<file path="src/rtl/z80_irq_ctrl.sv">
// Eight-input vectored interrupt controller for the tv80s: edge-latched requests,
// mask, fully-nested priority with in-service tracking, and software EOI.
module z80_irq_ctrl #(
  parameter logic [7:0] BASE_PORT = 8'h40
) (
  input  logic       i_clk,
  input  logic       i_reset_n,
  input  logic [7:0] i_irq,
  input  logic [7:0] i_a,
  input  logic [7:0] i_di,
  input  logic       i_m1_n,
  input  logic       i_iorq_n,
  input  logic       i_rd_n,
  input  logic       i_wr_n,
  output logic [7:0] o_do,
  output logic       o_do_oe,
  output logic       o_int_n
);

  typedef enum logic {
    ST_IDLE = 1'b0,
    ST_ACK  = 1'b1
  } state_t;

  state_t     state_q, state_d;
  logic [7:0] sync1_q, sync2_q, prev_q;
  logic [7:0] irr_q, irr_d;
  logic [7:0] imr_q, imr_d;
  logic [7:0] isr_q, isr_d;
  logic [7:0] vec_q, vec_d;
  logic [2:0] ack_n_q, ack_n_d;
  logic       ack_valid_q, ack_valid_d;
  logic       wr_act_q, wr_act_d;
  logic       int_n_q, int_n_d;

  logic       inta, io_sel, io_rd, io_wr, wr_fire;
  logic [7:0] offs;
  logic [1:0] reg_sel;
  logic [7:0] rise;
  logic [7:0] irr_clr;
  logic [7:0] eoi_clr;
  logic       win_valid;
  logic [2:0] win_n;
  logic       blocked;

  function automatic logic [7:0] vector_byte(input logic [3:0] base, input logic im2,
                                             input logic [2:0] n);
    if (im2) return {base, n, 1'b0};
    return 8'hC7 | {2'b00, n, 3'b000};
  endfunction

  assign inta    = !i_m1_n && !i_iorq_n;
  assign offs    = i_a - BASE_PORT;
  assign reg_sel = offs[1:0];
  assign io_sel  = !i_iorq_n && i_m1_n && (offs[7:2] == 6'd0);
  assign io_rd   = io_sel && !i_rd_n;
  assign io_wr   = io_sel && !i_wr_n;
  // A held write strobe acts only on its first sampled edge.
  assign wr_fire = io_wr && !wr_act_q;
  assign rise    = sync2_q & ~prev_q;
  // Isolates the lowest set in-service bit (zero when nothing is in service).
  assign eoi_clr = isr_q & (~isr_q + 8'd1);

  always_comb begin
    win_valid = 1'b0;
    win_n     = 3'd7;
    blocked   = 1'b0;
    for (int i = 0; i < 8; i++) begin
      blocked = blocked | isr_q[i];
      if (!win_valid && !blocked && irr_q[i] && !imr_q[i]) begin
        win_valid = 1'b1;
        win_n     = 3'(i);
      end
    end
  end

  always_comb begin
    state_d     = state_q;
    ack_n_d     = ack_n_q;
    ack_valid_d = ack_valid_q;
    irr_clr     = 8'h00;
    imr_d       = imr_q;
    isr_d       = isr_q;
    vec_d       = vec_q;

    case (state_q)
      ST_IDLE: begin
        if (inta) begin
          state_d     = ST_ACK;
          ack_n_d     = win_n;
          ack_valid_d = win_valid;
        end
      end
      ST_ACK: begin
        if (!inta) begin
          state_d     = ST_IDLE;
          ack_valid_d = 1'b0;
          if (ack_valid_q) begin
            irr_clr[ack_n_q] = 1'b1;
            isr_d[ack_n_q]   = 1'b1;
          end
        end
      end
    endcase

    if (wr_fire) begin
      case (reg_sel)
        2'd0: irr_clr = irr_clr | i_di;
        2'd1: imr_d   = i_di;
        2'd2: isr_d   = isr_q & ~eoi_clr;
        2'd3: vec_d   = i_di;
      endcase
    end

    // A new edge on the same bit outranks any clear in the same cycle.
    irr_d    = (irr_q & ~irr_clr) | rise;
    int_n_d  = !(win_valid || (state_q == ST_ACK));
    wr_act_d = io_wr;
  end

  always_ff @(posedge i_clk or negedge i_reset_n) begin
    if (!i_reset_n) begin
      state_q     <= ST_IDLE;
      sync1_q     <= 8'h00;
      sync2_q     <= 8'h00;
      prev_q      <= 8'h00;
      irr_q       <= 8'h00;
      imr_q       <= 8'hFF;
      isr_q       <= 8'h00;
      vec_q       <= 8'h00;
      ack_n_q     <= 3'd7;
      ack_valid_q <= 1'b0;
      wr_act_q    <= 1'b0;
      int_n_q     <= 1'b1;
    end else begin
      state_q     <= state_d;
      sync1_q     <= i_irq;
      sync2_q     <= sync1_q;
      prev_q      <= sync2_q;
      irr_q       <= irr_d;
      imr_q       <= imr_d;
      isr_q       <= isr_d;
      vec_q       <= vec_d;
      ack_n_q     <= ack_n_d;
      ack_valid_q <= ack_valid_d;
      wr_act_q    <= wr_act_d;
      int_n_q     <= int_n_d;
    end
  end

  // The data-in select is released the moment reset asserts, even mid-acknowledge.
  always_comb begin
    o_do    = 8'h00;
    o_do_oe = 1'b0;
    if (i_reset_n) begin
      if (inta) begin
        o_do_oe = 1'b1;
        o_do    = vector_byte(vec_q[7:4], vec_q[0], (state_q == ST_ACK) ? ack_n_q : win_n);
      end else if (io_rd) begin
        o_do_oe = 1'b1;
        case (reg_sel)
          2'd0: o_do = irr_q;
          2'd1: o_do = imr_q;
          2'd2: o_do = isr_q;
          2'd3: o_do = vec_q;
        endcase
      end
    end
  end

  assign o_int_n = int_n_q;

endmodule

</file>
<file path="config.mk">
export PLATFORM = ihp-sg13g2
export DESIGN_NAME = z80_irq_ctrl
export DESIGN_NICKNAME = d
export VERILOG_FILES = /design/src/rtl/z80_irq_ctrl.sv
export SDC_FILE = /design/constraint.sdc
export NUM_CORES = 1
export LEC_CHECK = 0
export ABC_AREA = 1
export BUFFER_PORTS_ARGS = -buffer_cell sg13g2_buf_4
export CORE_UTILIZATION = 55
export DETAILED_ROUTE_END_ITERATION = 8
export GPL_TIMING_DRIVEN = 1
export HOLD_SLACK_MARGIN = 0.15
export MAX_ROUTING_LAYER = Metal4
export PLACE_DENSITY = 0.79
export RECOVER_POWER = 25
export SLEW_MARGIN = 20
export SYNTH_ARGS = -nofsm -noshare
export SYNTH_HDL_FRONTEND = slang
export SYNTH_SLANG_ARGS = --single-unit
</file>
<file path="constraint.sdc">
create_clock -name i_clk -period 1.7 [get_ports i_clk]
set_input_delay 0.34 -clock i_clk [delete_from_list [all_inputs] [get_ports i_clk]]
set_output_delay 0.34 -clock i_clk [all_outputs]
set_load 0.005 [all_outputs]
</file>
==> flow_summary.ini, run 1 <==
[run_status]
outcome = complete, but fails checks
violations = fanout limit, setup timing

[place]
placement.io_buffers = 39
estimated_wirelength_of_the_detail_placed_design_um = 7940
place.detailed.instances = 379
place.gp.congestion = 0.695

[timing]
final_critical_path_setup_slack_ns = -0.359
number_of_setup_violations_in_the_final_report = 6
timing_worst_slew_pin_value_ns = 0.452
setup_total_negative_slack_ns = -1.70
max_freq_ghz = 0.486
clock-skew-final_ns = 0.00903
period_share_pct = 121
report.final.hold_viol_count = 0
max_slew_margin_pct = 82.0
rsz0062_at_grt = yes
slew_viol_final = 0
finalWorstPathRequiredPeriod_ns = 2.06
number_of_max_fanout_violations_in_the_final_report = 1

[logic_synthesis]
synthCells = 318
ys_seq_area_share_pct = 58.3
post_synthesis_instance_area_um2 = 5300
synth_fp_nets = 348
syn-mean-instance-area_um2 = 16.7
synth.cells.most_frequent = 63 x sg13g2_dfrbpq_1, 46 x sg13g2_nand2_1, 44 x sg13g2_inv_1
synth.largest_area_cell = sg13g2_dfrbpq_1
ys.warnings.count = 1
most_frequently_used_cell_type_in_the_post_synthesis_netlist = sg13g2_dfrbpq_1
synth.top_cells.by_area = sg13g2_dfrbpq_1 58%, sg13g2_nand2_1 6.3%, sg13g2_o21ai_1 5.8%, sg13g2_a21oi_1 5.5%, sg13g2_inv_1 4.5%
area_fraction_of_the_dominant_cell_type_after_synthesis_pct = 58.3
synth_seq_cells = 63
yosys_most_used_dff = sg13g2_dfrbpq_1
synthDistinctLibCells = 27

[setup_path]
worst_r2r_startpoint = isr_q[3]
crit_path_end = o_do[3]
critPathArrivalTime_ns = 1.72
r2r_setup_slack_ns = -0.32
worstRegToRegCells = 21
worst_ep_required_time_ns = 1.36
crit_type = flip-flop to output port
path_max_fanout = 4
setup.worst_path.end_class = output port
timing.rr.end = ack_n_q[1]
cp-startpoint = isr_q[3]
cp-start-kind = flip-flop

[drt]
post_route_antenna_net_violation_count = 0
dr_total_vias = 2887
avgRoutedWirePerCell_um = 25.6
drt_iter0_drc = 247
detail_route.drc_violations = 0
firstDrtPassIters = 5
drt-total-wl_um = 11700
route.detailed.vias_per_inst = 6.30

[cts]
buffers_from_clock_root_to_sink_at_most = 2
ctsHtreeMaxLevel = 4
cts.reportedPaths.clkPinSlew_ns = 0.03
clock-root-buffer = sg13g2_buf_4
cts_made_buffers = 17
total_clock_sinks = 63
clock_network_latency_to_the_later_pin_of_the_worst_skew_pair_ns = 0.33
clock_tree_from_tritoncts = done

[layout]
layout-drive-gt1-share_pct = 23.1
area_growth_syn_to_layout_pct = 34.9
net_count_of_the_finished_layout = 489
antenna_cells_inserted = 0
final.fill_count = 359
finalNonFillerCells = 458
post-route-util_pct = 77.6

[grt]
first_global_vias = 2979
grt_start_max_net_pins = 17
grt.overflow.total = 0
grt_antenna_before_repair = 0
grt_first_pass_wirelength_um = 18900
grt_usage_pct = 13.4

[floorplan]
std_cell_rows = 25
floorplan.tapcells = 0
die_width_um = 133
start_util_pct = 57.5
die-area_um2 = 17700
ios = 40
fp.coreArea_um2 = 9210
die_height_um = 133

[run]
drv.max_cap_violation_count = 0

[power]
power_density_nw_per_um2 = 471
max-vdd-ir-drop_v = 0.00737
cellLeakagePower_nw = 192

[hold_path]
worstHoldPathType = input pin to flip-flop
==> through the flow <==
step | setup WS (ns) | area (µm²) | hold WS (ns) | total power [mW]
3_3_place_gp | 0.0946 | 5980 | 0.184 | 2.23
5_1_grt | -0.506 | 7140 | 0.151 | 3.48
2_1_floorplan | 0.373 | 5300 | 0.184 | 2.13
3_5_place_dp | -0.0292 | 5980 | 0.184 | 2.23
6_report | -0.359 | 7140 | 0.174 | 3.37
4_1_cts | -0.165 | 7050 | 0.157 | 3.37
==> how the worst min path moves through the flow <==
stage,from,to,slack [ns],cells past startpoint
final,i_di[7],imr_q[7],0.17,2
after detailed placement,sync1_q[5],sync2_q[5],0.18,0
after global placement,sync1_q[0],sync2_q[0],0.18,0
after CTS,i_di[3],imr_q[3],0.16,2
after global routing,i_di[2],imr_q[2],0.15,2
after floorplan,sync1_q[0],sync2_q[0],0.18,0
==> cells by family after synthesis <==
| logic type | count (synthesis) | share of synthesized area [%] |
|---|---|---|
| AND/OR/NAND/NOR | 120 | 19.0 |
| flip-flops | 63 | 58.3 |
| buffers and inverters | 50 | 6.41 |
| multiplexers | 6 | 2.06 |
| AO/OA/AOI/OAI | 79 | 14.2 |
==> critical path, cell delays in order, from the launching register on <==
cell	delay, ns
sg13g2_dfrbpq_1	0.19
sg13g2_inv_1	0.07
sg13g2_nand4_1	0.13
sg13g2_buf_4	0.12
sg13g2_inv_4	0.02
sg13g2_nand3b_1	0.15
sg13g2_buf_1	0.11
sg13g2_nand3_1	0.06
sg13g2_buf_1	0.08
sg13g2_nand3_1	0.13
sg13g2_nand3_1	0.07
sg13g2_nand2_1	0.07
sg13g2_a21oi_2	0.08
sg13g2_buf_4	0.11
==> where the power goes <==
part / internal (mW) / switching, mW
registers: 2.02 / 0.0241
logic: 0.0977 / 0.113
clock network: 0.709 / 0.404
total: 2.83 / 0.541
==> cell type report <==
type                       instances  area, µm²  share of cell area (%)
clock inverter                     1       5.44                  0.0762
multi-input combinational        205       1990                    27.9
clock buffer                      17        392                    5.49
inverter                          45        258                    3.61
timing repair buffer             127       1410                    19.7
sequential                        63       3090                    43.3
==> layout by cell type (no fill, tap or decap), types with 8 or more instances in the layout <==
cell type	count
sg13g2_buf_1	66
sg13g2_dlygate4sd3_1	12
sg13g2_nand2_1	41
sg13g2_inv_1	41
sg13g2_buf_8	19
sg13g2_buf_4	39
sg13g2_dfrbpq_1	61
sg13g2_nor2_2	9
sg13g2_a21oi_2	10
sg13g2_nand3_1	26
sg13g2_a21oi_1	22
sg13g2_nand2_2	8
sg13g2_nor2_1	16
sg13g2_o21ai_1	34
==> repair_timing <==
action                     4_1_cts  5_1_grt
setup endpoints to repair        5       11
hold buffers                     9        3
hold endpoints to repair         9        3
setup buffers                   53       14
pin swaps                       10        9
cloned                           0        0
resized for setup               29       13
==> state kept, by name, summed over array words and instances, names as in the netlist <==
signal       cells
wr_act_q         1
isr_q            8
ack_n_q          3
state_q          1
sync1_q          8
o_int_n          1
irr_q            8
vec_q            8
prev_q           8
sync2_q          8
ack_valid_q      1
imr_q            8
==> routing by layer <==
metal / wire length [µm] / up-vias / track usage, %
Metal1: - / 1390 / -
Metal2: 5660 / 1307 / 24.9
Metal4: 1340 / 0 / 1.57
Metal5: 0 / - / -
Metal3: 4710 / 190 / 13.7
Power figures use the tool's default switching activity.
==> run 2, diff against run 1 <==
--- a/config.mk
+++ b/config.mk
@@ -5,7 +5,6 @@
 export SDC_FILE = /design/constraint.sdc
 export NUM_CORES = 1
 export LEC_CHECK = 0
-export ABC_AREA = 1
 export BUFFER_PORTS_ARGS = -buffer_cell sg13g2_buf_4
 export CORE_UTILIZATION = 55
 export DETAILED_ROUTE_END_ITERATION = 8
==> flow_summary.ini, run 2 <==
[run_status]
outcome = complete, but fails checks
violations = fanout limit, setup timing

[hold_path]
timing.hold.worst_path_depth = 2
min-delay-start = i_di[6]
worstHoldPathType = input pin to flip-flop

[layout]
most-common-layout-cells = 60 x sg13g2_dfrbpq_1, 43 x sg13g2_buf_1, 40 x sg13g2_buf_4, 37 x sg13g2_o21ai_1, 27 x sg13g2_nand2_1
net_count_of_the_finished_layout = 437
final.fill_count = 430
final_common_cell = sg13g2_dfrbpq_1
area_growth_syn_to_layout_pct = 25.7
antenna_cells_inserted = 0
layout-drive-gt1-share_pct = 17.7
finalNonFillerCells = 406

[power]
cellLeakagePower_nw = 235
fraction_of_power_spent_switching_nets_pct = 15.2
max-vdd-ir-drop_v = 0.00561
total_power_mw = 3.29
p_int_mw = 2.79
clock_power_share_pct = 33.7
power_density_nw_per_um2 = 479
power.net_switching_mw = 0.501
share_seq_of_total_power_pct = 60.7
power.share.combinational_pct = 5.6

[timing]
max_slew_margin_pct = 86.6
finalWorstPathRequiredPeriod_ns = 1.76
final_critical_path_setup_slack_ns = -0.0588
clock-skew-final_ns = 0.00332
slew_viol_final = 0
number_of_max_fanout_violations_in_the_final_report = 1
period_share_pct = 103
report.final.hold_viol_count = 0
timing_worst_slew_pin_value_ns = 0.336
setup_total_negative_slack_ns = -0.123
rsz0062_at_grt = yes
number_of_setup_violations_in_the_final_report = 4
max_freq_ghz = 0.569

[drt]
dr_total_vias = 2580
avgRoutedWirePerCell_um = 26.1
drt_iter0_drc = 219
firstDrtPassIters = 4
detail_route.drc_violations = 0
post_route_antenna_net_violation_count = 0
route.detailed.vias_per_inst = 6.35
drt-total-wl_um = 10600

[setup_path]
r2r_setup_slack_ns = 0.48
worst_r2r_startpoint = state_q
crit_path_max_delay_family = simple AND/OR/NAND/NOR gates
setup.worst_path.end_class = output port
critical_path.n_buffers_inverters = 2
worst_path_max_delay_cell = sg13g2_nand3b_1
worstRegToRegCells = 5
crit_path_cell_trace = nand3b_1 -> buf_1 -> nor3_1 -> or2_1 -> or4_1 -> nand3_1 -> buf_4
path_max_fanout = 4
cp_slowest_stage_delay_ns = 0.21
crit_path_end = o_do[1]
cp-start-kind = flip-flop
critical_path_depth = 7
critPathArrivalTime_ns = 1.42
crit_type = flip-flop to output port
worst_ep_required_time_ns = 1.36
cp-startpoint = isr_q[2]
timing.rr.end = irr_q[1]

[cts]
clock_tree_from_tritoncts = done
buffers_from_clock_root_to_sink_at_most = 2
clock-root-buffer = sg13g2_buf_4
ctsHtreeMaxLevel = 4
cts.reportedPaths.clkPinSlew_ns = 0.03
total_clock_sinks = 63
clock_network_latency_to_the_later_pin_of_the_worst_skew_pair_ns = 0.32
cts_made_buffers = 17

[logic_synthesis]
area_fraction_of_the_dominant_cell_type_after_synthesis_pct = 56.4
synth_seq_cells = 63
ys_seq_area_share_pct = 56.4
synth.cells.most_frequent = 63 x sg13g2_dfrbpq_1, 37 x sg13g2_o21ai_1, 27 x sg13g2_nand2_1
synth_fp_nets = 332
synth.largest_area_cell = sg13g2_dfrbpq_1
yosys_most_used_dff = sg13g2_dfrbpq_1
post_synthesis_instance_area_um2 = 5470
ys.warnings.count = 1
synth.top_cells.by_area = sg13g2_dfrbpq_1 56%, sg13g2_o21ai_1 6.1%, sg13g2_mux4_1 4.2%, sg13g2_nand2_1 3.6%, sg13g2_nor2_1 3.5%
synthDistinctLibCells = 27
syn-mean-instance-area_um2 = 18.1
most_frequently_used_cell_type_in_the_post_synthesis_netlist = sg13g2_dfrbpq_1
synthCells = 302

[grt]
grt_antenna_before_repair = 0
grt_usage_pct = 11.7
grt_start_max_net_pins = 17
grt.overflow.total = 0
first_global_vias = 2603
grt_first_pass_wirelength_um = 16800

[place]
estimated_wirelength_of_the_detail_placed_design_um = 8000
place.gp.congestion = 0.581
place.detailed.instances = 356
placement.io_buffers = 39

[floorplan]
die_width_um = 135
ios = 40
start_util_pct = 56.0
std_cell_rows = 26
floorplan.tapcells = 0
die-area_um2 = 18100
fp.coreArea_um2 = 9770
die_height_um = 135

[run]
drv.max_cap_violation_count = 0
## run 2: cell count changes in the layout (fill, tap and decap cells not counted), moves of 8 or more
cell,change
sg13g2_a21oi_2,-8
sg13g2_buf_1,-23
sg13g2_inv_1,-18
sg13g2_nand2_1,-14
sg13g2_nand2_2,-8
sg13g2_nand3_1,-16
sg13g2_nand3b_1,+9
sg13g2_nor2_1,+8
sg13g2_nor2b_1,+11
sg13g2_or2_1,+13
## run 2: power groups by stage
stage                     registers (mW)  logic (mW)  clock network (mW)
after floorplan                     2.01      0.0745                   0
after CTS                           2.00       0.181                1.13
after global placement              2.01       0.165                   0
after detailed placement            2.02       0.168                   0
after global routing                2.00       0.201                1.20
final                               2.00       0.186                1.11
## run 2: stage by stage
stage	util, %	cell area [µm²]	setup slack, ns	hold WS [ns]
3_3_place_gp	62.8	6130	0.146	0.185
4_1_cts	68.8	6720	-0.0611	0.151
5_1_grt	70.4	6870	-0.162	0.151
3_5_place_dp	62.8	6130	0.0264	0.187
2_1_floorplan	-	5470	0.337	0.184
6_report	70.4	6870	-0.0588	0.177
## run 2: area by class of cell
type	instances	area (µm²)	area share, %
multi-input combinational	205	2170	31.6
sequential	63	3090	45.0
inverter	23	127	1.85
timing repair buffer	97	1090	15.8
clock buffer	17	392	5.70
clock inverter	1	5.44	0.0792
## run 2: cell families after synthesis
family          share of synthesized area [%]
simple gates                             20.3
mux                                      6.84
buf+inv                                  4.21
flops                                    56.4
compound gates                           12.2
## run 2: worst min-delay path by stage
| stage | to | slack (ns) |
|---|---|---|
| final | imr_q[6] | 0.18 |
| after global routing | imr_q[6] | 0.15 |
| after CTS | wr_act_q | 0.15 |
| after detailed placement | sync2_q[0] | 0.19 |
| after global placement | sync2_q[0] | 0.18 |
| after floorplan | sync2_q[0] | 0.18 |
## run 2: per-layer routing
metal   vias up  global-route usage, %  part of all wire, %  wire length (µm)
Metal5        -                      -                    0                 0
Metal4        0                  0.521                  6.7               715
Metal3      105                   12.7                   41              4310
Metal2     1162                   21.7                   53              5580
Metal1     1313                      -                    -                 -
## run 2: repair_timing
action | 4_1_cts | 5_1_grt
hold buffers | 8 | 2
pin swaps | 10 | 11
endpoints found under the setup margin | 5 | 8
cloned | 0 | 0
setup buffers | 7 | 15
gates resized for setup | 4 | 4
hold endpoints to repair | 8 | 2
==> run 3, diff against run 2 <==
--- a/config.mk
+++ b/config.mk
@@ -11,7 +11,7 @@
 export GPL_TIMING_DRIVEN = 1
 export HOLD_SLACK_MARGIN = 0.15
 export MAX_ROUTING_LAYER = Metal4
-export PLACE_DENSITY = 0.79
+export PLACE_DENSITY = 0.86
 export RECOVER_POWER = 25
 export SLEW_MARGIN = 20
 export SYNTH_ARGS = -nofsm -noshare
==> flow_summary.ini, run 3 (same netlist as run 2, synthesis figures left out) <==
[timing]
period_share_pct = 101
rsz0062_at_grt = yes
slew_viol_final = 0
fin_worst_hold_slack_ns = 0.175
setup_total_negative_slack_ns = -0.0744
final_critical_path_setup_slack_ns = -0.0220
number_of_max_fanout_violations_in_the_final_report = 1
timing_worst_slew_pin_value_ns = 0.369
finalWorstPathRequiredPeriod_ns = 1.72
clock-skew-final_ns = 0.00722
number_of_setup_violations_in_the_final_report = 4
max_slew_margin_pct = 85.3
report.final.hold_viol_count = 0
max_freq_ghz = 0.581

[grt]
grt_start_max_net_pins = 17
first_global_vias = 2593
grt_first_pass_wirelength_um = 16600
grt_antenna_before_repair = 0
grt.overflow.total = 0
grt_usage_pct = 11.7

[setup_path]
crit_path_cell_trace = dlygate4sd2_1 -> or2_1 -> inv_1 -> nand3_1 -> a21oi_1 -> a221oi_1 -> o21ai_1 -> buf_4
worstRegToRegCells = 5
crit_path_max_delay_family = buffers and inverters
crit_type = input pin to output port
critical_path_depth = 8
cp-start-kind = input pin
critPathArrivalTime_ns = 1.38
path_max_fanout = 6
worst_path_max_delay_cell = sg13g2_dlygate4sd2_1
setup.worst_path.end_class = output port
worst_ep_required_time_ns = 1.36
cp_slowest_stage_delay_ns = 0.20
critical_path.n_buffers_inverters = 3

[place]
place.gp.congestion = 0.575
placement.io_buffers = 39
estimated_wirelength_of_the_detail_placed_design_um = 7970

[run_status]
violations = fanout limit, setup timing
outcome = complete, but fails checks

[layout]
area_growth_syn_to_layout_pct = 25.3
final_common_cell = sg13g2_dfrbpq_1
antenna_cells_inserted = 0
post-route-util_pct = 70.2
net_count_of_the_finished_layout = 428
layout-drive-gt1-share_pct = 16.4
most-common-layout-cells = 59 x sg13g2_dfrbpq_1, 37 x sg13g2_o21ai_1, 33 x sg13g2_buf_4, 32 x sg13g2_buf_1, 27 x sg13g2_nand2_1

[power]
cellLeakagePower_nw = 240
power_density_nw_per_um2 = 480
max-vdd-ir-drop_v = 0.00563

[cts]
cts_made_buffers = 17
buffers_from_clock_root_to_sink_at_most = 2
total_clock_sinks = 63
cts.reportedPaths.clkPinSlew_ns = 0.03
clock_tree_from_tritoncts = done
clock-root-buffer = sg13g2_buf_4
clock_network_latency_to_the_later_pin_of_the_worst_skew_pair_ns = 0.33
ctsHtreeMaxLevel = 4

[floorplan]
die_width_um = 135
start_util_pct = 56.0
ios = 40
fp.coreArea_um2 = 9770
floorplan.tapcells = 0
die_height_um = 135
std_cell_rows = 26
die-area_um2 = 18100

[drt]
drt_iter0_drc = 249
detail_route.drc_violations = 0
avgRoutedWirePerCell_um = 26.7
route.detailed.vias_per_inst = 6.54
drt-total-wl_um = 10600
post_route_antenna_net_violation_count = 0
firstDrtPassIters = 4
dr_total_vias = 2596

[run]
drv.max_cap_violation_count = 0

[hold_path]
worstHoldPathType = input pin to flip-flop
timing.hold.worst_path_depth = 2
## run 3: area by class of cell
class                           instances  area (µm²)
Multi-Input combinational cell        205        2180
Sequential cell                        63        3090
Clock inverter                          1        5.44
Fill cell                             410        2910
Inverter                               23         127
Timing Repair Buffer                   88        1050
Clock buffer                           17         392
## run 3: path summary, 6_finish.rpt
| path | start | end | slack (ns) |
|---|---|---|---|
| hold / removal | i_di[0] | imr_q[0] | 0.18 |
| hold reg to reg | sync1_q[1] | sync2_q[1] | 0.19 |
| setup reg to reg | state_q | irr_q[5] | 0.45 |
| min in group asynchronous | i_reset_n | ack_n_q[2] | 0.24 |
| setup / recovery | i_iorq_n | o_do[3] | -0.02 |
| max in group asynchronous | i_reset_n | imr_q[7] | 0.49 |
## run 3: power breakdown
group | internal [mW] | switching (mW)
Clock | 0.709 | 0.393
Combinational | 0.101 | 0.0835
Sequential | 1.98 | 0.0155
Total | 2.79 | 0.493
## run 3: routing by layer
metal	routed length [µm]	track usage, %	up-vias
Metal1	-	-	1299
Metal2	5510	21.8	1176
Metal3	4270	12.5	121
Metal4	840	0.704	0
Metal5	0	-	-
## run 3: stage by stage
step           instance area [µm²]  power [mW]  std cells  setup slack (ns)
2_1_floorplan                 5470        2.09        302             0.337
3_3_place_gp                  6110        2.18        352             0.153
3_5_place_dp                  6110        2.18        352            0.0481
4_1_cts                       6740        3.30        389           -0.0391
5_1_grt                       6850        3.39        397            -0.136
6_report                      6850        3.29        397           -0.0220
## run 3: timing repair
item / CTS / global route
gates resized for setup: 4 / 6
hold buffers: 9 / 3
setup buffers: 10 / 6
pin swaps: 9 / 13
hold endpoints to repair: 9 / 3
endpoints found under the setup margin: 4 / 7
